Note: the PDK is modified. The flow below ran on IHP SG13G2 with a modified .lib file, in which the cells' delays, pin capacitances and power were randomly rescaled. The results are therefore not those of the original IHP SG13G2. The other PDK files (.lef, .gds, wire RC) are unchanged.

--- src/rtl/approx_adder_err_monitor_if.sv ---
// Operand/result stream bundle for approx_adder_err_monitor.
// master = operand source / result sink, slave = the adder.
interface approx_adder_err_monitor_if #(
  parameter int WIDTH = 16
);
  logic             in_valid;
  logic             in_ready;
  logic [WIDTH-1:0] in_a;
  logic [WIDTH-1:0] in_b;
  logic             in_last;
  logic             out_valid;
  logic [WIDTH:0]   out_sum;
  logic [WIDTH:0]   out_err;

  modport master (
    output in_valid, in_a, in_b, in_last,
    input  in_ready, out_valid, out_sum, out_err
  );

  modport slave (
    input  in_valid, in_a, in_b, in_last,
    output in_ready, out_valid, out_sum, out_err
  );
endinterface

--- src/rtl/approx_adder_err_monitor.sv ---
// Two-stage approximate adder (low APPROX_BITS of the sum zeroed) with run statistics.
// Optional macro ERR_MSE_EN adds the saturating squared-error accumulator err_sq_sum.
module approx_adder_err_monitor #(
  parameter int WIDTH       = 16,
  parameter int APPROX_BITS = 16,
  parameter int CNT_W       = 32
) (
  input  logic                          clk,
  input  logic                          rst,
  input  logic                          start,
  approx_adder_err_monitor_if.slave     bus,
  output logic                          done,
  output logic [CNT_W-1:0]              sample_cnt,
  output logic [CNT_W-1:0]              err_cnt,
  output logic [CNT_W-1:0]              err_sum,
  output logic [WIDTH:0]                err_max
`ifdef ERR_MSE_EN
  ,
  output logic [2*CNT_W-1:0]            err_sq_sum
`endif
);

  localparam int SUM_W = ((CNT_W > WIDTH + 1) ? CNT_W : WIDTH + 1) + 1;

  typedef enum logic [1:0] {
    IDLE  = 2'd0,
    RUN   = 2'd1,
    DRAIN = 2'd2,
    DONE  = 2'd3
  } state_t;

  state_t           state_reg, state_next;
  logic             accept;
  logic             clear_stats;
  logic             s1_valid_reg;
  logic [WIDTH:0]   s1_exact_reg;
  logic             out_valid_reg;
  logic [WIDTH:0]   out_sum_reg, out_err_reg;
  logic [WIDTH:0]   approx_mask;
  logic [WIDTH:0]   stage_sum, stage_err;

  logic [CNT_W-1:0] sample_cnt_reg, sample_cnt_next;
  logic [CNT_W-1:0] err_cnt_reg, err_cnt_next;
  logic [CNT_W-1:0] err_sum_reg, err_sum_next;
  logic [WIDTH:0]   err_max_reg, err_max_next;
  logic [SUM_W-1:0] err_sum_wide;

  for (genvar gi = 0; gi <= WIDTH; gi++) begin : g_mask
    assign approx_mask[gi] = (gi < APPROX_BITS);
  end

  assign bus.in_ready = (state_reg == RUN);
  assign accept       = bus.in_valid && (state_reg == RUN);
  assign clear_stats  = start && ((state_reg == IDLE) || (state_reg == DONE));
  assign stage_sum    = s1_exact_reg & ~approx_mask;
  assign stage_err    = s1_exact_reg & approx_mask;
  assign err_sum_wide = SUM_W'(err_sum_reg) + SUM_W'(stage_err);

  always_comb begin
    state_next = state_reg;
    case (state_reg)
      IDLE:    if (start) state_next = RUN;
      RUN:     if (accept && bus.in_last) state_next = DRAIN;
      // stage 2 drains from stage 1, so an empty stage 1 means the last result is out now
      DRAIN:   if (!s1_valid_reg) state_next = DONE;
      DONE:    if (start) state_next = RUN;
      default: state_next = IDLE;
    endcase
  end

  always_ff @(posedge clk or posedge rst) begin
    if (rst) state_reg <= IDLE;
    else     state_reg <= state_next;
  end

  always_ff @(posedge clk or posedge rst) begin
    if (rst) begin
      s1_valid_reg  <= 1'b0;
      s1_exact_reg  <= '0;
      out_valid_reg <= 1'b0;
      out_sum_reg   <= '0;
      out_err_reg   <= '0;
    end else begin
      s1_valid_reg  <= accept;
      out_valid_reg <= s1_valid_reg;
      if (accept) s1_exact_reg <= {1'b0, bus.in_a} + {1'b0, bus.in_b};
      if (s1_valid_reg) begin
        out_sum_reg <= stage_sum;
        out_err_reg <= stage_err;
      end
    end
  end

  always_comb begin
    sample_cnt_next = sample_cnt_reg;
    err_cnt_next    = err_cnt_reg;
    err_sum_next    = err_sum_reg;
    err_max_next    = err_max_reg;
    if (clear_stats) begin
      sample_cnt_next = '0;
      err_cnt_next    = '0;
      err_sum_next    = '0;
      err_max_next    = '0;
    end else if (s1_valid_reg) begin
      if (!(&sample_cnt_reg)) sample_cnt_next = sample_cnt_reg + CNT_W'(1);
      if ((stage_err != '0) && !(&err_cnt_reg)) err_cnt_next = err_cnt_reg + CNT_W'(1);
      err_sum_next = (|err_sum_wide[SUM_W-1:CNT_W]) ? '1 : err_sum_wide[CNT_W-1:0];
      if (stage_err > err_max_reg) err_max_next = stage_err;
    end
  end

  always_ff @(posedge clk or posedge rst) begin
    if (rst) begin
      sample_cnt_reg <= '0;
      err_cnt_reg    <= '0;
      err_sum_reg    <= '0;
      err_max_reg    <= '0;
    end else begin
      sample_cnt_reg <= sample_cnt_next;
      err_cnt_reg    <= err_cnt_next;
      err_sum_reg    <= err_sum_next;
      err_max_reg    <= err_max_next;
    end
  end

`ifdef ERR_MSE_EN
  localparam int SQ_IN_W = 2 * WIDTH + 2;
  localparam int SQ_W    = ((2 * CNT_W > SQ_IN_W) ? 2 * CNT_W : SQ_IN_W) + 1;

  logic [SQ_IN_W-1:0]   err_sq;
  logic [SQ_W-1:0]      err_sq_wide;
  logic [2*CNT_W-1:0]   err_sq_sum_reg, err_sq_sum_next;

  assign err_sq      = SQ_IN_W'(stage_err) * SQ_IN_W'(stage_err);
  assign err_sq_wide = SQ_W'(err_sq_sum_reg) + SQ_W'(err_sq);

  always_comb begin
    err_sq_sum_next = err_sq_sum_reg;
    if (clear_stats) err_sq_sum_next = '0;
    else if (s1_valid_reg)
      err_sq_sum_next = (|err_sq_wide[SQ_W-1:2*CNT_W]) ? '1 : err_sq_wide[2*CNT_W-1:0];
  end

  always_ff @(posedge clk or posedge rst) begin
    if (rst) err_sq_sum_reg <= '0;
    else     err_sq_sum_reg <= err_sq_sum_next;
  end

  assign err_sq_sum = err_sq_sum_reg;
`endif

  assign bus.out_valid = out_valid_reg;
  assign bus.out_sum   = out_sum_reg;
  assign bus.out_err   = out_err_reg;
  assign done          = (state_reg == DONE);
  assign sample_cnt    = sample_cnt_reg;
  assign err_cnt       = err_cnt_reg;
  assign err_sum       = err_sum_reg;
  assign err_max       = err_max_reg;

endmodule

--- src/flat_wrapper.sv ---
// flat-port wrapper written by rule: the top's interface ports become plain ports
module approx_adder_err_monitor_flat 
#(
  parameter int WIDTH       = 16,
  parameter int APPROX_BITS = 16,
  parameter int CNT_W       = 32
)
  (clk, rst, start, done, sample_cnt, err_cnt, err_sum, err_max, bus_in_valid, bus_in_a, bus_in_b, bus_in_last, bus_in_ready, bus_out_valid, bus_out_sum, bus_out_err);
  approx_adder_err_monitor_if #(.WIDTH(WIDTH)) bus_i ();
  input  logic clk;
  input  logic rst;
  input  logic start;
  output logic done;
  output logic [CNT_W-1:0] sample_cnt;
  output logic [CNT_W-1:0] err_cnt;
  output logic [CNT_W-1:0] err_sum;
  output logic [WIDTH:0] err_max;
  input wire logic [$bits(bus_i.in_valid)-1:0] bus_in_valid;
  input wire logic [$bits(bus_i.in_a)-1:0] bus_in_a;
  input wire logic [$bits(bus_i.in_b)-1:0] bus_in_b;
  input wire logic [$bits(bus_i.in_last)-1:0] bus_in_last;
  output wire logic [$bits(bus_i.in_ready)-1:0] bus_in_ready;
  output wire logic [$bits(bus_i.out_valid)-1:0] bus_out_valid;
  output wire logic [$bits(bus_i.out_sum)-1:0] bus_out_sum;
  output wire logic [$bits(bus_i.out_err)-1:0] bus_out_err;
  assign bus_i.in_valid = bus_in_valid;
  assign bus_i.in_a = bus_in_a;
  assign bus_i.in_b = bus_in_b;
  assign bus_i.in_last = bus_in_last;
  assign bus_in_ready = bus_i.in_ready;
  assign bus_out_valid = bus_i.out_valid;
  assign bus_out_sum = bus_i.out_sum;
  assign bus_out_err = bus_i.out_err;
  approx_adder_err_monitor #(.WIDTH(WIDTH), .APPROX_BITS(APPROX_BITS), .CNT_W(CNT_W)) u_core (.clk(clk), .rst(rst), .start(start), .bus(bus_i), .done(done), .sample_cnt(sample_cnt), .err_cnt(err_cnt), .err_sum(err_sum), .err_max(err_max));
endmodule
--- config.mk ---
export PLATFORM = ihp-sg13g2
export DESIGN_NAME = approx_adder_err_monitor_flat
export DESIGN_NICKNAME = d
export VERILOG_FILES = /design/src/rtl/approx_adder_err_monitor_if.sv /design/src/rtl/approx_adder_err_monitor.sv /design/src/flat_wrapper.sv
export SDC_FILE = /design/constraint.sdc
export NUM_CORES = 1
export LEC_CHECK = 0
export BUFFER_PORTS_ARGS = -buffer_cell sg13g2_buf_2
export CORE_UTILIZATION = 45
export CTS_CLUSTER_DIAMETER = 50
export DETAILED_ROUTE_END_ITERATION = 10
export LIB_FILES = /design/modified/sg13g2_stdcell_typ_1p20V_25C.lib
export PLACE_DENSITY = 0.75
export SKIP_LAST_GASP = 1
export SYNTH_ARGS = -nofsm -noshare
export SYNTH_HDL_FRONTEND = slang
export SYNTH_SLANG_ARGS = --single-unit
--- constraint.sdc ---
create_clock -name clk -period 2.2 [get_ports clk]
set_clock_uncertainty 0.15 [all_clocks]
set_input_delay 0.33 -clock clk [delete_from_list [all_inputs] [get_ports clk]]
set_output_delay 0.33 -clock clk [all_outputs]
set_load 0.02 [all_outputs]
--- ihp-sg13g2_excerpts/config.mk ---
# Some lines of ihp-sg13g2/config.mk
# The design's config.mk overrides what is set with ?=.
export DONT_USE_CELLS += \
sg13g2_lgcp_1 \
sg13g2_sighold \
sg13g2_slgcp_1 \
sg13g2_dfrbp_2
export CORE_MARGIN ?= 17.5
export PLACE_DENSITY ?= 0.65
export MIN_ROUTING_LAYER    ?= Metal2
export MAX_ROUTING_LAYER    ?= Metal5
--- ihp-sg13g2_excerpts/tech.lef ---
# Some lines of ihp-sg13g2/lef/sg13g2_tech.lef
LAYER Metal1
  TYPE ROUTING ;
  DIRECTION HORIZONTAL ;
  PITCH 0.42 ;
  WIDTH 0.16 ;
END Metal1
LAYER Metal2
  TYPE ROUTING ;
  DIRECTION VERTICAL ;
  PITCH 0.48 ;
  WIDTH 0.20 ;
END Metal2
LAYER Metal3
  TYPE ROUTING ;
  DIRECTION HORIZONTAL ;
  PITCH 0.42 ;
  WIDTH 0.20 ;
END Metal3
LAYER Metal4
  TYPE ROUTING ;
  DIRECTION VERTICAL ;
  PITCH 0.48 ;
  WIDTH 0.20 ;
END Metal4
LAYER Metal5
  TYPE ROUTING ;
  DIRECTION HORIZONTAL ;
  PITCH 0.42 ;
  WIDTH 0.20 ;
END Metal5
# Some lines of ihp-sg13g2/lef/sg13g2_stdcell.lef
SITE CoreSite
  CLASS CORE ;
  SIZE 0.48 BY 3.78 ;
END CoreSite
--- ihp-sg13g2_excerpts/setRC.tcl ---
# Some lines of ihp-sg13g2/setRC.tcl
# Resistance in kohm and capacitance in pF, per um of wire. Final timing uses extracted values instead.
set_layer_rc -layer Metal2 -resistance 2.53519E-03 -capacitance 1.69121E-04
set_layer_rc -layer Metal3 -resistance 1.54329E-03 -capacitance 1.82832E-04
set_layer_rc -layer Metal4 -resistance 6.31424E-04 -capacitance 1.66454E-04
set_layer_rc -layer Metal5 -resistance 6.84051E-04 -capacitance 8.57431E-05
set_wire_rc -signal -resistance 2.07259E-03 -capacitance 1.73072E-04
set_wire_rc -clock -resistance 2.48603E-03 -capacitance 1.44812E-04
--- ihp-sg13g2_excerpts/modified/cells.lib ---
/* modified .lib (not the original values) */
/* Excerpt of the modified library that the flow read. Cells: for some kinds of gate, the type with
   the most total area after synthesis of run 1. It also covers part of the worst setup path after
   layout of run 1. Delay tables are given for some arcs of that path, cut to the rows and columns
   near its slews and loads. Further tables are examples, with their first few index points only.
   Everything else is left out. */
/* /design/modified/sg13g2_stdcell_typ_1p20V_25C.lib (modified) */
library (sg13g2_stdcell_typ_1p20V_25C) {
  delay_model : table_lookup;
  capacitive_load_unit (1,pf);
  leakage_power_unit : "1pW";
  time_unit : "1ns";
  voltage_unit : "1V";
  input_threshold_pct_fall : 50;
  input_threshold_pct_rise : 50;
  nom_voltage : 1.2;
  output_threshold_pct_fall : 50;
  output_threshold_pct_rise : 50;
  slew_lower_threshold_pct_fall : 20;
  slew_lower_threshold_pct_rise : 20;
  slew_upper_threshold_pct_fall : 80;
  slew_upper_threshold_pct_rise : 80;
  power_lut_template (POWER_7x7ds1) {
    variable_1 : input_transition_time;
    variable_2 : total_output_net_capacitance;
  }
  lu_table_template (TIMING_DELAY_7x7ds1) {
    variable_1 : input_net_transition;
    variable_2 : total_output_net_capacitance;
  }
  power_lut_template (passive_POWER_7x1ds1) {
    variable_1 : input_transition_time;
  }
  cell (sg13g2_a21oi_1) {
    area : 9.072;
    cell_leakage_power : 104.174;
    pin (Y) {
      direction : "output";
      function : "!((A1*A2)+B1)";
      timing () {
        related_pin : "A2";
        timing_sense : negative_unate;
        timing_type : combinational;
        cell_fall (TIMING_DELAY_7x7ds1) {
          index_1 ("0.0966, 0.174, 0.3294");
          index_2 ("0.001, 0.0234");
          values ( \
            "0.0442404, 0.107106", \
            "0.0557881, 0.126833", \
            "0.0718495, 0.159367" \
          );
        }
      }
    }
    pin (A1) {
      direction : "input";
      capacitance : 0.00295364;
      rise_capacitance : 0.0029262;
      fall_capacitance : 0.00298108;
    }
    pin (A2) {
      direction : "input";
      capacitance : 0.0029885;
      rise_capacitance : 0.0030339;
      fall_capacitance : 0.0029431;
    }
    pin (B1) {
      direction : "input";
      capacitance : 0.00282072;
      rise_capacitance : 0.00288982;
      fall_capacitance : 0.00275163;
    }
  }
  cell (sg13g2_and2_1) {
    area : 9.072;
    cell_leakage_power : 72.9333;
    pin (X) {
      direction : "output";
      function : "(A*B)";
      timing () {
        related_pin : "A";
        timing_sense : positive_unate;
        timing_type : combinational;
        cell_rise (TIMING_DELAY_7x7ds1) {
          index_1 ("0.0186, 0.0966");
          index_2 ("0.001, 0.0234, 0.039");
          values ( \
            "0.0417674, 0.0851017, 0.112635", \
            "0.0620469, 0.105994, 0.133479" \
          );
        }
      }
    }
    pin (A) {
      direction : "input";
      capacitance : 0.00231373;
      rise_capacitance : 0.00231538;
      fall_capacitance : 0.00231207;
    }
    pin (B) {
      direction : "input";
      capacitance : 0.00230787;
      rise_capacitance : 0.00235644;
      fall_capacitance : 0.00225929;
    }
  }
  cell (sg13g2_buf_1) {
    area : 7.2576;
    cell_leakage_power : 107.007;
    pin (X) {
      direction : "output";
      function : "A";
      timing () {
        related_pin : "A";
        timing_sense : positive_unate;
        timing_type : combinational;
        cell_fall (TIMING_DELAY_7x7ds1) {
          index_1 ("0.0186, 0.0966, 0.174");
          index_2 ("0.001, 0.0234, 0.039, 0.0648");
          values ( \
            "0.0479555, 0.0981808, 0.129924, 0.182153", \
            "0.077788, 0.129344, 0.161147, 0.213418", \
            "0.0959331, 0.148752, 0.180655, 0.233065" \
          );
        }
      }
    }
    pin (A) {
      direction : "input";
      capacitance : 0.00226339;
      rise_capacitance : 0.00229273;
      fall_capacitance : 0.00223405;
    }
  }
  cell (sg13g2_dfrbpq_1) {
    area : 48.9888;
    cell_leakage_power : 336.941;
    pin (Q) {
      direction : "output";
      function : "IQ";
      timing () {
        related_pin : "CLK";
        timing_sense : non_unate;
        timing_type : rising_edge;
        cell_fall (TIMING_DELAY_7x7ds1) {
          index_1 ("0.0186, 0.0966");
          index_2 ("0.001, 0.0234");
          values ( \
            "0.117257, 0.15893", \
            "0.145839, 0.187608" \
          );
        }
      }
    }
    pin (CLK) {
      direction : "input";
      capacitance : 0.00227114;
      rise_capacitance : 0.00243487;
      fall_capacitance : 0.00208012;
      internal_power () {
        rise_power (passive_POWER_7x1ds1) {
          index_1 ("0.0186, 0.0966");
          values ( \
            "0.0122619, 0.0118332" \
          );
        }
      }
    }
    pin (D) {
      direction : "input";
      capacitance : 0.00116409;
      rise_capacitance : 0.00115581;
      fall_capacitance : 0.00117237;
    }
    pin (RESET_B) {
      direction : "input";
      capacitance : 0.00417106;
      rise_capacitance : 0.0041792;
      fall_capacitance : 0.00416427;
    }
    ff (IQ,IQN) {
      clear : "RESET_B'";
      clocked_on : "CLK";
      next_state : "D";
    }
  }
  cell (sg13g2_inv_1) {
    area : 5.4432;
    cell_leakage_power : 52.9227;
    pin (Y) {
      direction : "output";
      function : "!(A)";
      timing () {
        related_pin : "A";
        timing_sense : negative_unate;
        timing_type : combinational;
        cell_fall (TIMING_DELAY_7x7ds1) {
          index_1 ("0.0186, 0.0966, 0.174");
          index_2 ("0.001, 0.0234, 0.039");
          values ( \
            "0.0149129, 0.0541111, 0.079956", \
            "0.0297632, 0.0883875, 0.116612", \
            "0.0378051, 0.113921, 0.147129" \
          );
        }
      }
    }
    pin (A) {
      direction : "input";
      capacitance : 0.00301082;
      rise_capacitance : 0.00306516;
      fall_capacitance : 0.0029565;
    }
  }
  cell (sg13g2_mux2_1) {
    area : 18.144;
    cell_leakage_power : 229.095;
    pin (X) {
      direction : "output";
      function : "(!S*A0)+(S*A1)";
      timing () {
        related_pin : "A0";
        timing_sense : positive_unate;
        timing_type : combinational;
        cell_rise (TIMING_DELAY_7x7ds1) {
          index_1 ("0.0186, 0.0966");
          index_2 ("0.001, 0.0234, 0.039");
          values ( \
            "0.0489904, 0.092782, 0.120308", \
            "0.0710123, 0.11501, 0.142596" \
          );
        }
      }
    }
    pin (A0) {
      direction : "input";
      capacitance : 0.00241908;
      rise_capacitance : 0.00245602;
      fall_capacitance : 0.00238213;
    }
    pin (A1) {
      direction : "input";
      capacitance : 0.00250961;
      rise_capacitance : 0.0025464;
      fall_capacitance : 0.00247282;
    }
    pin (S) {
      direction : "input";
      capacitance : 0.00439377;
      rise_capacitance : 0.00443403;
      fall_capacitance : 0.00435351;
    }
  }
  cell (sg13g2_nand2_1) {
    area : 7.2576;
    cell_leakage_power : 39.8103;
    pin (Y) {
      direction : "output";
      function : "!(A*B)";
      timing () {
        related_pin : "A";
        timing_sense : negative_unate;
        timing_type : combinational;
        cell_rise (TIMING_DELAY_7x7ds1) {
          index_1 ("0.0186, 0.0966");
          index_2 ("0.001, 0.0234");
          values ( \
            "0.0129493, 0.0495104", \
            "0.0249122, 0.0738224" \
          );
        }
      }
    }
    pin (A) {
      direction : "input";
      capacitance : 0.00346312;
      rise_capacitance : 0.00351317;
      fall_capacitance : 0.00341306;
    }
    pin (B) {
      direction : "input";
      capacitance : 0.00357374;
      rise_capacitance : 0.00371524;
      fall_capacitance : 0.00343224;
    }
  }
  cell (sg13g2_nor2_1) {
    area : 7.2576;
    cell_leakage_power : 39.8033;
    pin (Y) {
      direction : "output";
      function : "!(A+B)";
      timing () {
        related_pin : "B";
        timing_sense : negative_unate;
        timing_type : combinational;
        cell_rise (TIMING_DELAY_7x7ds1) {
          index_1 ("0.0966, 0.174, 0.3294");
          index_2 ("0.001, 0.0234");
          values ( \
            "0.0530697, 0.184901", \
            "0.0643135, 0.215169", \
            "0.0796583, 0.268328" \
          );
        }
      }
      internal_power () {
        related_pin : "B";
        rise_power (POWER_7x7ds1) {
          index_1 ("0.0186, 0.0966, 0.174");
          index_2 ("0.001, 0.0234");
          values ( \
            "0.00141704, 0.00168208", \
            "0.00136412, 0.0015214", \
            "0.00146187, 0.00150737" \
          );
        }
      }
    }
    pin (A) {
      direction : "input";
      capacitance : 0.00331434;
      rise_capacitance : 0.00328328;
      fall_capacitance : 0.00334541;
    }
    pin (B) {
      direction : "input";
      capacitance : 0.00318178;
      rise_capacitance : 0.00326212;
      fall_capacitance : 0.00310142;
    }
  }
  cell (sg13g2_o21ai_1) {
    area : 9.072;
    cell_leakage_power : 94.98;
    pin (Y) {
      direction : "output";
      function : "!((A1+A2)*B1)";
      timing () {
        related_pin : "A1";
        timing_sense : negative_unate;
        timing_type : combinational;
        cell_fall (TIMING_DELAY_7x7ds1) {
          index_1 ("0.0966, 0.174, 0.3294");
          index_2 ("0.001, 0.0234");
          values ( \
            "0.0373382, 0.090043", \
            "0.0458419, 0.105212", \
            "0.0568497, 0.12982" \
          );
        }
      }
    }
    pin (A1) {
      direction : "input";
      capacitance : 0.00323669;
      rise_capacitance : 0.00332561;
      fall_capacitance : 0.00314776;
    }
    pin (A2) {
      direction : "input";
      capacitance : 0.00320698;
      rise_capacitance : 0.00338644;
      fall_capacitance : 0.00302751;
    }
    pin (B1) {
      direction : "input";
      capacitance : 0.00308124;
      rise_capacitance : 0.00316764;
      fall_capacitance : 0.00299485;
    }
  }
  cell (sg13g2_or2_1) {
    area : 9.072;
    cell_leakage_power : 66.6391;
    pin (X) {
      direction : "output";
      function : "(A+B)";
      timing () {
        related_pin : "A";
        timing_sense : positive_unate;
        timing_type : combinational;
        cell_rise (TIMING_DELAY_7x7ds1) {
          index_1 ("0.0186, 0.0966");
          index_2 ("0.001, 0.0234");
          values ( \
            "0.0394567, 0.0856387", \
            "0.0654713, 0.11202" \
          );
        }
      }
    }
    pin (A) {
      direction : "input";
      capacitance : 0.00192563;
      rise_capacitance : 0.00191825;
      fall_capacitance : 0.00193299;
    }
    pin (B) {
      direction : "input";
      capacitance : 0.00179175;
      rise_capacitance : 0.00183219;
      fall_capacitance : 0.00175131;
    }
  }
  cell (sg13g2_tielo) {
    area : 7.2576;
    cell_leakage_power : 46.8569;
    pin (L_LO) {
      direction : "output";
      function : "0";
    }
  }
  cell (sg13g2_xor2_1) {
    area : 14.5152;
    cell_leakage_power : 146.005;
    pin (X) {
      direction : "output";
      function : "(A^B)";
      timing () {
        related_pin : "A";
        timing_sense : non_unate;
        timing_type : combinational;
        cell_rise (TIMING_DELAY_7x7ds1) {
          index_1 ("0.0186, 0.0966, 0.174");
          index_2 ("0.001, 0.0234, 0.039");
          values ( \
            "0.0446319, 0.144907, 0.213585", \
            "0.0663781, 0.170063, 0.238965", \
            "0.079686, 0.191239, 0.260717" \
          );
        }
      }
      internal_power () {
        related_pin : "B";
        rise_power (POWER_7x7ds1) {
          index_1 ("0.0186, 0.0966, 0.174");
          index_2 ("0.001, 0.0234");
          values ( \
            "0.00653096, 0.00614614", \
            "0.00589048, 0.00583946", \
            "0.00574743, 0.0057669" \
          );
        }
      }
    }
    pin (A) {
      direction : "input";
      capacitance : 0.00453876;
      rise_capacitance : 0.00459278;
      fall_capacitance : 0.00448474;
    }
    pin (B) {
      direction : "input";
      capacitance : 0.00405713;
      rise_capacitance : 0.00412125;
      fall_capacitance : 0.00399302;
    }
  }
}
Results with the modified .lib:
# Word level (Yosys, flattened, before mapping)
# Cells that the tools add are included.
# Widths: inputs -> output; s select.
[totals]
register_bits = 151
in_bits = 37
out_inout_bits = 150
wordCells = 56
[op_classes]
addsub = 4
order_cmp = 1
eq_ne = 7
mux = 16
reduce_logical = 18
[ops]
columns = ["op", "count"]
rows = [
  ["$mux 32", 9],
  ["$add 32x1->32 const B", 2],
  ["$reduce_and 32->1", 2],
  ["$mux 17", 3],
  ["$add 32x16->33", 1],
  ["$add 16x16->17", 1],
  ["$gt 16x17->1", 1],
  ["$reduce_bool 17->1", 1],
  ["$mux 2", 3],
  ["$ne 2x1->1 const B", 3],
  ["$pmux 2 s3", 1],
  ["$reduce_and 2->1", 3],
  ["$reduce_bool 2->1", 3],
  ["$eq 2x2->1 const B", 2],
  ["$logic_and 1x1->1", 4],
  ["$reduce_and 3->1", 1],
  ["$eq 2x1->1 const B", 1],
  ["$logic_not 2->1", 1],
  ["$ne 2x2->1 const B", 1],
  ["$reduce_or 2->1", 1],
  ["$logic_not 1->1", 1],
  ["$logic_or 1x1->1", 1],
]

# Logic depth before layout (Yosys ltp)
# Gate-level depths: netlist of run 1.
[logic_depth]
depth_word = 6
mapped_depth = 14
depth_no_buf = 10

# Worst setup path after synthesis of run 1
# Ideal clock, no wire load.
[synth_timing]
kind = "register to register"
startpoint = "register u_core.err_sum_reg[6], in the netlist u_core.err_sum[6]"
endpoint = "register u_core.err_sum_reg[26], in the netlist u_core.err_sum[26]"
setup_time_ns = 0.096
t_arrival_ns = 1.149
required_ns = 1.954
setup_slack_ns = 0.805
stages_incl_launch_ff = 15
path_buffers = 4
period_less_slack_ns = 1.395
cell_sequence = "dfrbpq_1 -> buf_8 -> nor2_2 -> nand2b_1 -> or4_1 -> o21ai_1 -> a221oi_1 -> buf_4 -> a221oi_1 -> o21ai_1 -> buf_8 -> nor2_2 -> and2_1 -> buf_8 -> a221oi_1"
[synth_via]
elab_chain_cells = 4
[synth_rtl]
columns = ["element", "line_no", "source"]
rows = [
  ["start: declaration", "approx_adder_err_monitor.sv:44", "logic [CNT_W-1:0] err_sum_reg, err_sum_next;"],
  ["start signal: assignment", "approx_adder_err_monitor.sv:121", "err_sum_reg <= err_sum_next;"],
  ["$add 32x16->33", "approx_adder_err_monitor.sv:57", "assign err_sum_wide = SUM_W'(err_sum_reg) + SUM_W'(stage_err);"],
  ["$mux 32", "approx_adder_err_monitor.sv:107", "err_sum_next = (|err_sum_wide[SUM_W-1:CNT_W]) ? '1 : err_sum_wide[CNT_W-1:0];"],
  ["$mux 32", "approx_adder_err_monitor.sv:104", "end else if (s1_valid_reg) begin"],
  ["$mux 32", "approx_adder_err_monitor.sv:99", "if (clear_stats) begin"],
]
# No other way between the ends. The select of a mux whose other input is x is not followed.
# A chain may end at the register's enable or synchronous reset.

# Worst setup path in the final report of run 1
[layout_timing]
startpoint = "register u_core.s1_exact_reg[2]"
endpoint = "register u_core.err_sum_reg[0], in the netlist u_core.err_sum[0]"
[layout_via]
elab_chain_cells = 4
[layout_rtl]
columns = ["element", "line_no", "source"]
rows = [
  ["start: declaration", "approx_adder_err_monitor.sv:36", "logic [WIDTH:0] s1_exact_reg;"],
  ["start signal: assignment", "approx_adder_err_monitor.sv:86", "if (accept) s1_exact_reg <= {1'b0, bus.in_a} + {1'b0, bus.in_b};"],
  ["$add 32x16->33", "approx_adder_err_monitor.sv:57", ""],
  ["$mux 32", "approx_adder_err_monitor.sv:107", ""],
  ["$mux 32", "approx_adder_err_monitor.sv:104", ""],
  ["$mux 32", "approx_adder_err_monitor.sv:99", ""],
]
# No other way between the ends. The select of a mux whose other input is x is not followed.

# The excerpt's cells in the synthesized netlist of run 1
[synth_cell_usage]
columns = ["lib_cell", "count", "area_um2"]
rows = [
  ["dfrbpq_1", 150, 7348.3],
  ["nor2_1", 127, 921.7],
  ["xor2_1", 54, 783.8],
  ["o21ai_1", 73, 662.3],
  ["a21oi_1", 71, 644.1],
  ["nand2_1", 65, 471.7],
  ["buf_1", 59, 428.2],
  ["and2_1", 36, 326.6],
  ["mux2_1", 18, 326.6],
  ["inv_1", 31, 168.7],
  ["or2_1", 12, 108.9],
  ["tielo", 1, 7.3],
  ["other types (21)", 295, 3528.7],
  ["total", 992, 15727.0],
]

# Worst setup path after layout of run 1, arc by arc
# Extracted parasitics: loads include the wires, and delays are computed at the effective capacitance, not at the whole load.
[layout_path_start]
kind = "register to register"
launch_clock_arrival_ns = 0.3232
[layout_arcs]
columns = ["lib_cell", "pins", "edge_in_out", "wire_delay_in_ns", "input_transition_ns", "fanout", "output_load_pF", "cell_delay_ns"]
rows = [
  ["dfrbpq_1", "CLK->Q", "rise->fall", 0.0000, 0.0226, 4, 0.0201, 0.1542],
  ["buf_1", "A->X", "fall->fall", 0.0002, 0.0528, 7, 0.0422, 0.1497],
  ["nor2_2", "B->Y", "fall->rise", 0.0003, 0.1233, 3, 0.0118, 0.0887],
  ["inv_1", "A->Y", "rise->fall", 0.0001, 0.0727, 2, 0.0074, 0.0403],
  ["a221oi_1", "B2->Y", "fall->rise", 0.0000, 0.0284, 2, 0.0110, 0.1223],
  ["o21ai_1", "A1->Y", "rise->fall", 0.0002, 0.1215, 3, 0.0141, 0.0720],
  ["a221oi_1", "B1->Y", "fall->rise", 0.0002, 0.0540, 5, 0.0228, 0.1856],
  ["a21oi_1", "A2->Y", "rise->fall", 0.0003, 0.2072, 2, 0.0072, 0.0798],
  ["a221oi_1", "B1->Y", "fall->rise", 0.0001, 0.0489, 2, 0.0134, 0.1325],
  ["a22oi_1", "B2->Y", "rise->fall", 0.0002, 0.1382, 5, 0.0247, 0.1190],
  ["buf_1", "A->X", "fall->fall", 0.0005, 0.1096, 5, 0.0235, 0.1326],
  ["buf_1", "A->X", "fall->fall", 0.0004, 0.0724, 8, 0.0377, 0.1486],
  ["nor2_1", "B->Y", "fall->rise", 0.0003, 0.1110, 1, 0.0053, 0.0813],
  ["a221oi_1", "B1->Y", "rise->fall", 0.0001, 0.0689, 1, 0.0023, 0.0438],
]
[layout_capture]
t_arrival_ns = 1.8764
required_ns = 2.2766
setup_slack_ns = 0.4002

Results with the modified .lib:
==> metrics.yaml, run 1 <==
timing:
  hold_viol: 0
  fin_crit_sh_pct: 81.81
  drv_fanout: 1
  maxSlewViolCount: 0
  relSlewSlack_pct: 85.67
  setup_viol: 0
  finalSetupTns_ns: 0
  max_freq_ghz: 0.5556
  worst_pin_slew_ns: 0.3594
  rsz0062_at_grt: "false"
  period_needed_ns: 1.800
cells_and_area:
  mostFrequentLayoutCell: "buf_2"
  nNetsFinal: 1260
  post-route-util_pct: 54.34
  area_growth_pct: 19.20
  final_cell_mix: "168 x buf_2, 150 x dfrbpq_1, 127 x nor2_1"
  nFillCells: 1910
  drive_gt1_share_pct: 18.60
  num_antenna_cells: 0
logic_synthesis:
  avgSynthCellArea_um2: 15.85
  yosys_warnings: 1
  synthCells: 992
  netlist_area_um2: 15730
  yosysSeqAreaShare_pct: 46.72
  synth_seq_cells: 150
  synth_cell_types: 33
floorplanning:
  core_area_um2: 34500
  dieArea_um2: 49260
  die_y_um: 221.9
  die_w_um: 221.9
  num_rows: 49
  start_util_pct: 45.59
  tap_cells: 0
  pin_count: 187
cts:
  cts_max_level: 5
  clockBufferDepth: 3
  cts-buffers-inserted: 49
  clkTransAtPathRegs_ns: 0.02
  cts_root_buffer: "buf_8"
  cts_tree: "done"
  cts_setup_buffers: 0
  worstSkewPairLatency_ns: 0.34
  clock_sinks: 150
critical_path:
  critPathLaunchType: "flip-flop"
  rr_worst_depth: 13
  critPathTopFamily: "compound AO/OA/AOI/OAI gates"
  crit_fanout: 8
  cp_slowest_cell: "a221oi_1"
  crit_buf_inv: 4
  crit_cells: 13
  worst_path_most_repeated_cell: "a221oi_1"
  slowest_delay_ns: 0.19
  end_kind: "flip-flop"
  crit_chain: "buf_1 > nor2_2 > inv_1 > a221oi_1 > o21ai_1 > a221oi_1 > a21oi_1 > a221oi_1 > a22oi_1 > buf_1 > buf_1 > nor2_1 > a221oi_1"
  worst_ep_required_time_ns: 2.28
  path_class: "flip-flop to flip-flop"
  arrival_ns: 1.88
route:
  routed_wl_um: 32800
  routed_via_density: 6.173
  drt_iter0_drc: 494
  drcViolationCount: 0
  dr_total_vias: 7599
  drtAntennaViolNets: 0
  drt_first_pass_iters: 5
  wl_per_cell_um: 26.64
pwr:
  ir_drop_mv: 9.515
  powerDensity_nw_per_um2: 550.9
  leakage_nw: 882.0
grt:
  gr-total-overflow: 0
  grt_pass1_vias: 7591
  grt_pass1_wl_um: 50610
  grt_util_all_layers_pct: 8.779
  antenna_found_initial: 0
  grt_max_degree: 17
min_path:
  hold_path_class: "flip-flop to flip-flop"
  holdPathStages: 2
placement:
  place.gp.congestion: 0.5440
  hpwlAfterDp_um: 25760
  portBuffers: 168
run:
  maxCapViolCount: 0
status:
  violations: "max-fanout violations"
  status: "finished with violations"
[synth_stat cells (all sizes together)]
library cell / n / area (um2)
nand3b: 3 / 38.10
nor4: 8 / 97.98
and3: 9 / 114.3
nand2: 65 / 471.7
nor2: 132 / 976.1
nor3: 23 / 230.4
tielo: 1 / 7.258
a21oi: 71 / 644.1
or4: 3 / 43.55
a22oi: 7 / 75.94
xnor2: 51 / 740.3
nand4: 19 / 206.8
nand3: 48 / 435.5
nand2b: 13 / 117.9
and4: 9 / 130.6
xor2: 54 / 783.8
nor2b: 24 / 228.6
dfrbpq: 150 / 7348
a221oi: 36 / 522.5
inv: 31 / 168.7
and2: 36 / 326.6
mux2: 18 / 326.6
a21o: 5 / 63.50
buf: 91 / 856.4
or2: 12 / 108.9
o21ai: 73 / 662.3
[cell families (layout without fill, tap and decap cells)]
group,count (synthesis),count (layout),share of synthesized area (%)
AO/OA/AOI/OAI,192,192,12.52
XOR/XNOR,105,105,9.691
buffers and inverters,122,344,6.518
flip-flops,150,150,46.72
multiplexers,18,18,2.077
other,1,18,0.04615
AND/OR/NAND/NOR,404,404,22.43
[metrics by stage]
stage / std cells / hold WS [ns] / total power, mW / instance area, um2 / setup slack (ns)
final: 1231 / 0.03947 / 10.33 / 18750 / 0.4002
after detailed placement: 1169 / 0.03801 / 7.965 / 17120 / 0.4432
after floorplan: 1009 / -0.005866 / 7.199 / 15850 / 0.04039
after CTS: 1229 / 0.02766 / 10.35 / 18710 / 0.4379
after global routing: 1231 / 0.009208 / 10.86 / 18750 / 0.2657
after global placement: 1169 / 0.03484 / 7.901 / 17120 / 0.5479
[worst paths after layout]
check	start	end	slack (ns)
worst max register to register	u_core.s1_exact_reg[2]$_DFFE_PP0P_	u_core.err_sum[0]$_DFFE_PP0P_	0.40
worst max-delay path	u_core.s1_exact_reg[2]$_DFFE_PP0P_	u_core.err_sum[0]$_DFFE_PP0P_	0.40
worst min register to register	u_core.s1_exact_reg[13]$_DFFE_PP0P_	u_core.s1_exact_reg[13]$_DFFE_PP0P_	0.04
worst min-delay path	u_core.s1_exact_reg[13]$_DFFE_PP0P_	u_core.s1_exact_reg[13]$_DFFE_PP0P_	0.04
max in group asynchronous	rst	u_core.s1_exact_reg[3]$_DFFE_PP0P_	1.14
min in group asynchronous	rst	u_core.err_sum[27]$_DFFE_PP0P_	0.23
[layer usage]
layer	vias up	wire length (um)	global-route usage [%]
Metal1	3946	-	-
Metal2	3464	16980	21.54
Metal3	189	14920	14.26
Metal4	0	895	0
Metal5	-	0	0
[cell type report]
cell class                      count  area [um2]  area share [%]
Inverter                           31       168.7          0.9001
Clock buffer                       59        1577           8.411
Tie cell                           18       130.6          0.6969
Multi-Input combinational cell    719        7347           39.19
Sequential cell                   150        7348           39.20
Timing Repair Buffer              254        2175           11.60
[what timing repair did]
| action | 4_1_cts | 5_1_grt |
|---|---|---|
| gates resized for setup | 0 | 0 |
| hold buffers | 1 | 2 |
| endpoints found under the hold margin | 2 | 1 |
[worst min-delay path: stages (launching register included)]
cell and delay [ns]:
dfrbpq_1 0.13, nand2_1 0.02, o21ai_1 0.02
[where the power goes]
part | internal (mW) | switching [mW]
Combinational | 0.868 | 1.71
Sequential | 4.98 | 0.397
Clock | 1.50 | 0.877
Total | 7.34 | 2.98
No activity file was read; power rests on OpenSTA's default activity.
==> run 2, diff against run 1 <==
clock period = 1.5 ns   (was 2.2 ns; I/O delays follow)
Results with the modified .lib:
==> run 2 against run 1 <==
Against the previous run:
- total power is 48% higher
- the flow still finishes with violations (max-fanout violations)
- worst hold slack worse by 0.028 ns
- core utilization is 2.6 points higher
- register-to-register slack worse by 0.32 ns
- worst setup slack worse by 0.36 ns
- largest power group unchanged
- critical path depth is 6 lower
- via count is 2.3% higher
- final cell count is 5.4% higher
- highest routed layer is now Metal5
- final area is 4.8% higher
- flip-flop and latch count stayed put
==> metrics.yaml, run 2 (synthesis gave the netlist of run 1 again) <==
status:
  status: "finished with violations"
  violations: "max-fanout violations"
critical_path:
  worst_path_most_repeated_cell: "dlygate4sd3_1"
  end_kind: "flip-flop"
  crit_chain: "dlygate4sd3_1 > buf_2 > xor2_1 > dlygate4sd3_1 > xnor2_1 > dlygate4sd3_1 > o21ai_1"
  path_class: "input pin to flip-flop"
  critPathTopFamily: "buffers and inverters"
  arrival_ns: 1.54  # -0.34 ns
  slowest_delay_ns: 0.35  # +0.16 ns
  crit_buf_inv: 4  # unchanged
  critPathLaunchType: "input pin"
  crit_cells: 7  # -6
  crit_start: "bus_in_a[3]"
  rr_worst_depth: 7  # -6
  crit_fanout: 6  # -2
  worstReg2RegStart: "u_core.state_reg[0]$_DFFE_PP0P_"
  worst_ep_required_time_ns: 1.58  # -0.70 ns
  cp_slowest_cell: "dlygate4sd3_1"
placement:
  hpwlAfterDp_um: 26020  # +1.0%
  placed_cell_area_um2: 17250  # +0.76%
  place.gp.congestion: 0.5417  # -0.42%
  portBuffers: 168  # unchanged
timing:
  drv_fanout: 1  # unchanged
  worst_pin_slew_ns: 0.4087  # +0.04923 ns
  rsz0062_at_grt: "true"
  relSlewSlack_pct: 83.70  # -2.0 points
  period_needed_ns: 1.456
  fin_crit_sh_pct: 97.04
  hold_viol: 0  # unchanged
  max_freq_ghz: 0.6870
  setup_viol: 0  # unchanged
  maxSlewViolCount: 0  # unchanged
floorplanning:
  tap_cells: 0  # unchanged
  start_util_pct: 45.59  # unchanged
  dieArea_um2: 49260  # unchanged
  die_w_um: 221.9  # unchanged
  num_rows: 49  # unchanged
  pin_count: 187  # unchanged
  core_area_um2: 34500  # unchanged
  die_y_um: 221.9  # unchanged
cts:
  clockBufferDepth: 3  # unchanged
  cts_max_level: 5  # unchanged
  cts-buffers-inserted: 49  # unchanged
  worstSkewPairLatency_ns: 0.32  # -0.02 ns
  clock_sinks: 150  # unchanged
  clkTransAtPathRegs_ns: 0.02  # about the same
  cts_root_buffer: "buf_8"
  cts_tree: "done"
pwr:
  ir_drop_mv: 10.94  # +15%
  fin_total_pwr_mw: 15.33  # +48%
  powerDensity_nw_per_um2: 780.3  # +42%
  leakage_nw: 855.1  # -3.0%
grt:
  antenna_found_initial: 0  # unchanged
  grt_util_all_layers_pct: 8.941  # +0.16 points
  grt_pass1_vias: 7923  # +4.4%
  grt_max_degree: 17  # unchanged
  gr-total-overflow: 0  # unchanged
  grt_pass1_wl_um: 52080  # +2.9%
cells_and_area:
  final_cell_mix: "179 x buf_2, 148 x dfrbpq_1, 126 x nor2_1"
  area_growth_pct: 24.95
  seqCellArea_um2: 7352  # about the same
  multi_input_area_um2: 7354  # about the same
  mostFrequentLayoutCell: "buf_2"
  nFillCells: 1837  # -3.8%
  nNetsFinal: 1326  # +5.2%
  num_antenna_cells: 0  # unchanged
  final_cell_area_um2: 19650  # +4.8%
  drive_gt1_share_pct: 19.12  # +0.52 points
route:
  drtAntennaViolNets: 0  # unchanged
  top_layer: "Metal5"
  drt_iter0_drc: 461  # -6.7%
  metal3WireLength_um: 15130  # +1.4%
  routed_via_density: 5.992  # -2.9%
  metal4_length_um: 1117  # +25%
  routed_wl_um: 33840  # +3.2%
  drt_first_pass_iters: 5  # unchanged
  drcViolationCount: 0  # unchanged
  wl_per_cell_um: 26.09  # -2.1%
  dr_total_vias: 7772  # +2.3%
  metal2_length_um: 17560  # +3.4%
run:
  maxCapViolCount: 0  # unchanged
min_path:
  hold_path_class: "input pin to flip-flop"
  holdPathStages: 5  # +3
  hp-start: "bus_in_b[12]"
==> run 2: cell types whose count changed in the layout (fill, tap and decap cells not counted), sizes merged <==
cell | previous run | this run
dlygate4sd3 | 3 | 43
buf | 310 | 336
==> run 2: worst paths after layout <==
kind | endpoint | slack (ns)
worst max-delay path | u_core.s1_exact_reg[3]$_DFFE_PP0P_ | 0.04
worst min-delay path | u_core.s1_exact_reg[13]$_DFFE_PP0P_ | 0.01
worst max register to register | u_core.s1_exact_reg[16]$_DFFE_PP0P_ | 0.08
worst min register to register | u_core.err_sum[27]$_DFFE_PP0P_ | 0.06
max in group asynchronous | u_core.sample_cnt[10]$_DFFE_PP0P_ | 0.76
min in group asynchronous | u_core.err_cnt[3]$_DFFE_PP0P_ | 0.10
==> run 2: what timing repair did <==
action                                  CTS  global route
endpoints found under the hold margin    25             0
endpoints found under the setup margin    0            30
hold buffers                             43             0
resized for setup                         0             6
setup buffers                             0            14
==> run 2: tightest hold or removal path, delay by kind of cell <==
family | cells | cell delay (ns)
AOI/OAI and AO/OA | 2 | 0.06
xor gates and xnor gates | 1 | 0.06
buffers and inverters | 1 | 0.06
and+or+nand+nor | 1 | 0.05
==> run 2: final cells by class <==
class                           instances  area share, %
Timing Repair Buffer                  320          15.61
Clock buffer                           59          8.023
Multi-Input combinational cell        719          37.42
Inverter                               31         0.8679
Tie cell                               18         0.6648
Sequential cell                       150          37.41
==> run 2: metrics by stage <==
stage	std cells	setup TNS (ns)	util (%)	setup slack, ns	hold slack [ns]
after floorplan	1009	0	-	0.1052	-0.005866
after global placement	1181	0	50.01	0.1038	0.05128
after detailed placement	1181	0	50.01	0.05907	0.05383
after CTS	1283	0	56.62	0.04806	0.0002946
after global routing	1297	-0.1130	56.97	-0.02393	0.01410
final	1297	0	56.97	0.04447	0.01184
==> run 2: routing by layer <==
metal   vias up  track usage (%)
Metal5        -                0
Metal4        5           0.2411
Metal3      196            14.67
Metal2     3495            21.52
Metal1     4076                -
==> run 2: power by group <==
part	switching, mW	internal, mW	total [mW]
logic	2.55	1.40	3.94
clock network	1.31	2.19	3.50
registers	0.582	7.31	7.89
total	4.43	10.9	15.3
==> run 3, diff against run 2 <==
CORE_UTILIZATION = 50   (was 45)
PLACE_DENSITY = 0.81   (was 0.75)
Results with the modified .lib:
==> run 3 against run 2 <==
Against the previous run:
- the run still ends with max-fanout violations unresolved
- flip-flop and latch count unchanged
- first-iteration DRC count increased by 16%
- sequential share of layout area about the same
- sequential power about the same
- highest routed layer is now Metal4
- global-route usage increased by 0.89 points
- worst setup slack got worse by 0.015 ns
- critical path depth increased by 5
- routed wire length decreased by 0.25%
- core utilization increased by 6.9 points
- non-clock buffer count decreased by 5
- die area decreased by 8.5%
==> metrics.yaml, run 3 (synthesis gave the netlist of run 1 again) <==
route:
  metal4_length_um: 1164  # +4.2%
  metal2_length_um: 17470  # -0.49%
  drt_first_pass_iters: 5  # unchanged
  routed_wl_um: 33760  # -0.25%
  dr_total_vias: 7872  # +1.3%
  routed_via_density: 6.093  # +1.7%
  wl_per_cell_um: 26.13  # +0.14%
  drtAntennaViolNets: 0  # unchanged
  drcViolationCount: 0  # unchanged
  metal3WireLength_um: 15120  # about the same
  drt_iter0_drc: 537  # +16%
timing:
  setup_viol: 0  # unchanged
  worst_pin_slew_ns: 0.3502  # -0.05844 ns
  hold_viol: 0  # unchanged
  relSlewSlack_pct: 86.03  # +2.3 points
  rsz0062_at_grt: "true"
  finalSetupTns_ns: 0  # unchanged
  max_freq_ghz: 0.6802  # -1.0%
  fin_crit_sh_pct: 98.01  # +0.98 points
  drv_fanout: 1  # unchanged
  maxSlewViolCount: 0  # unchanged
  period_needed_ns: 1.470  # +0.01469 ns
  holdWs_ns: 0.02260  # +0.01076 ns
pwr:
  fin_total_pwr_mw: 15.36  # +0.19%
  powerDensity_nw_per_um2: 782.6  # +0.29%
  leakage_nw: 670.4  # -22%
  ir_drop_mv: 9.822  # -10%
grt:
  gr-total-overflow: 0  # unchanged
  grt_util_all_layers_pct: 9.832  # +0.89 points
  antenna_found_initial: 0  # unchanged
  grt_max_degree: 17  # unchanged
  grt_pass1_vias: 7696  # -2.9%
  grt_pass1_wl_um: 52120  # about the same
floorplanning:
  die_w_um: 212.4  # -4.3%
  num_rows: 46  # -6.1%
  die_y_um: 212.4  # -4.3%
  pin_count: 187  # unchanged
  dieArea_um2: 45090  # -8.5%
  start_util_pct: 51.21  # +5.6 points
  core_area_um2: 30710  # -11%
  tap_cells: 0  # unchanged
cts:
  clock_sinks: 150  # unchanged
  cts_max_level: 5  # unchanged
  cts_root_buffer: "buf_8"
  cts-buffers-inserted: 49  # unchanged
  clkTransAtPathRegs_ns: 0.02  # about the same
  worstSkewPairLatency_ns: 0.33  # about the same
  clockBufferDepth: 3  # unchanged
  cts_tree: "done"
cells_and_area:
  area_growth_pct: 24.83
  nNetsFinal: 1321  # -0.38%
  nFillCells: 1503  # -18%
  num_antenna_cells: 0  # unchanged
  final_cell_area_um2: 19630  # -0.10%
  mostFrequentLayoutCell: "buf_2"
  final_cell_mix: "179 x buf_2, 148 x dfrbpq_1, 126 x nor2_1"
  drive_gt1_share_pct: 19.20  # +0.074 points
  post-route-util_pct: 63.92  # +6.9 points
critical_path:
  crit_fanout: 3  # -3
  critPathLaunchType: "input pin"
  worst_ep_required_time_ns: 1.59  # about the same
  path_class: "input pin to flip-flop"
  crit_chain: "dlygate4sd3_1 > buf_2 > a21oi_1 > nor3_2 > a221oi_1 > o21ai_1 > nand3_1 > or2_1 > a21oi_1 > xnor2_1 > dlygate4sd3_1 > o21ai_1"
  cp_slowest_cell: "dlygate4sd3_1"
  arrival_ns: 1.56  # +0.02 ns
  slowest_delay_ns: 0.34  # about the same
  end_kind: "flip-flop"
status:
  status: "finished with violations"
  violations: "max-fanout violations"
placement:
  placed_cell_area_um2: 17270  # +0.14%
  hpwlAfterDp_um: 25380  # -2.5%
  portBuffers: 168  # unchanged
  place.gp.congestion: 0.5621  # +3.8%
min_path:
  hold_path_class: "input pin to flip-flop"
run:
  maxCapViolCount: 0  # unchanged
-- run 3: cell count changes in the layout (fill, tap and decap cells not counted) --
cell	previous run	this run
buf_8	34	35
buf_4	2	1
nand2_1	64	65
nor3_2	3	4
buf_1	105	99
dlygate4sd3_1	43	41
dlygate4sd2_1	0	3
nand2_2	1	0
nor3_1	20	19
-- run 3: final timing paths --
check	start	endpoint	slack, ns	cells past startpoint
worst max-delay path	bus_in_b[5]	u_core.s1_exact_reg[11]$_DFFE_PP0P_	0.03	12
worst min-delay path	bus_in_b[11]	u_core.s1_exact_reg[12]$_DFFE_PP0P_	0.02	5
worst max register to register	u_core.err_sum[2]$_DFFE_PP0P_	u_core.err_sum[6]$_DFFE_PP0P_	0.06	13
worst min register to register	u_core.err_sum[27]$_DFFE_PP0P_	u_core.err_sum[27]$_DFFE_PP0P_	0.06	2
max in group asynchronous	rst	u_core.bus.out_err[4]$_DFFE_PP0P_	0.79	4
min in group asynchronous	rst	u_core.err_sum[14]$_DFFE_PP0P_	0.09	3
-- run 3: report_power, final --
part	internal, mW	total [mW]	switching, mW
Combinational	1.42	3.94	2.51
Sequential	7.31	7.92	0.608
Clock	2.19	3.51	1.32
Total	10.9	15.4	4.44
-- run 3: stage by stage --
step	cells	worst slack, ns
finish	1292	0.02979
global route	1292	-0.03952
CTS	1286	0.01785
detailed placement	1183	0.05949
global placement	1183	0.1258
floorplan	1009	0.1052
-- run 3: critical path: cells and delay by family --
family,cells,cell delay [ns]
AO/OA/AOI/OAI,5,0.30
buffers and inverters,3,0.73
AND/OR/NAND/NOR,3,0.25
XOR/XNOR,1,0.04
-- run 3: layout make-up --
cell class / count / area, um2 / share of cell area [%]
clock buffer: 59 / 1577 / 8.031
inverter: 31 / 170.6 / 0.8688
multi-input combinational: 719 / 7357 / 37.48
sequential: 150 / 7352 / 37.45
tie: 18 / 130.6 / 0.6654
timing repair buffer: 315 / 3045 / 15.51
-- run 3: what timing repair did --
item,CTS,global route
hold buffers,44,0
hold endpoints to repair,23,0
setup endpoints to repair,0,31
setup buffers,0,10
gates resized for setup,0,10
-- run 3: per-layer routing --
metal	GRT usage, %	vias to the layer above	part of all wire (%)
Metal4	0.1177	0	3.4
Metal5	0	-	0
Metal2	24.62	3614	52
Metal1	-	4052	-
Metal3	15.54	206	45
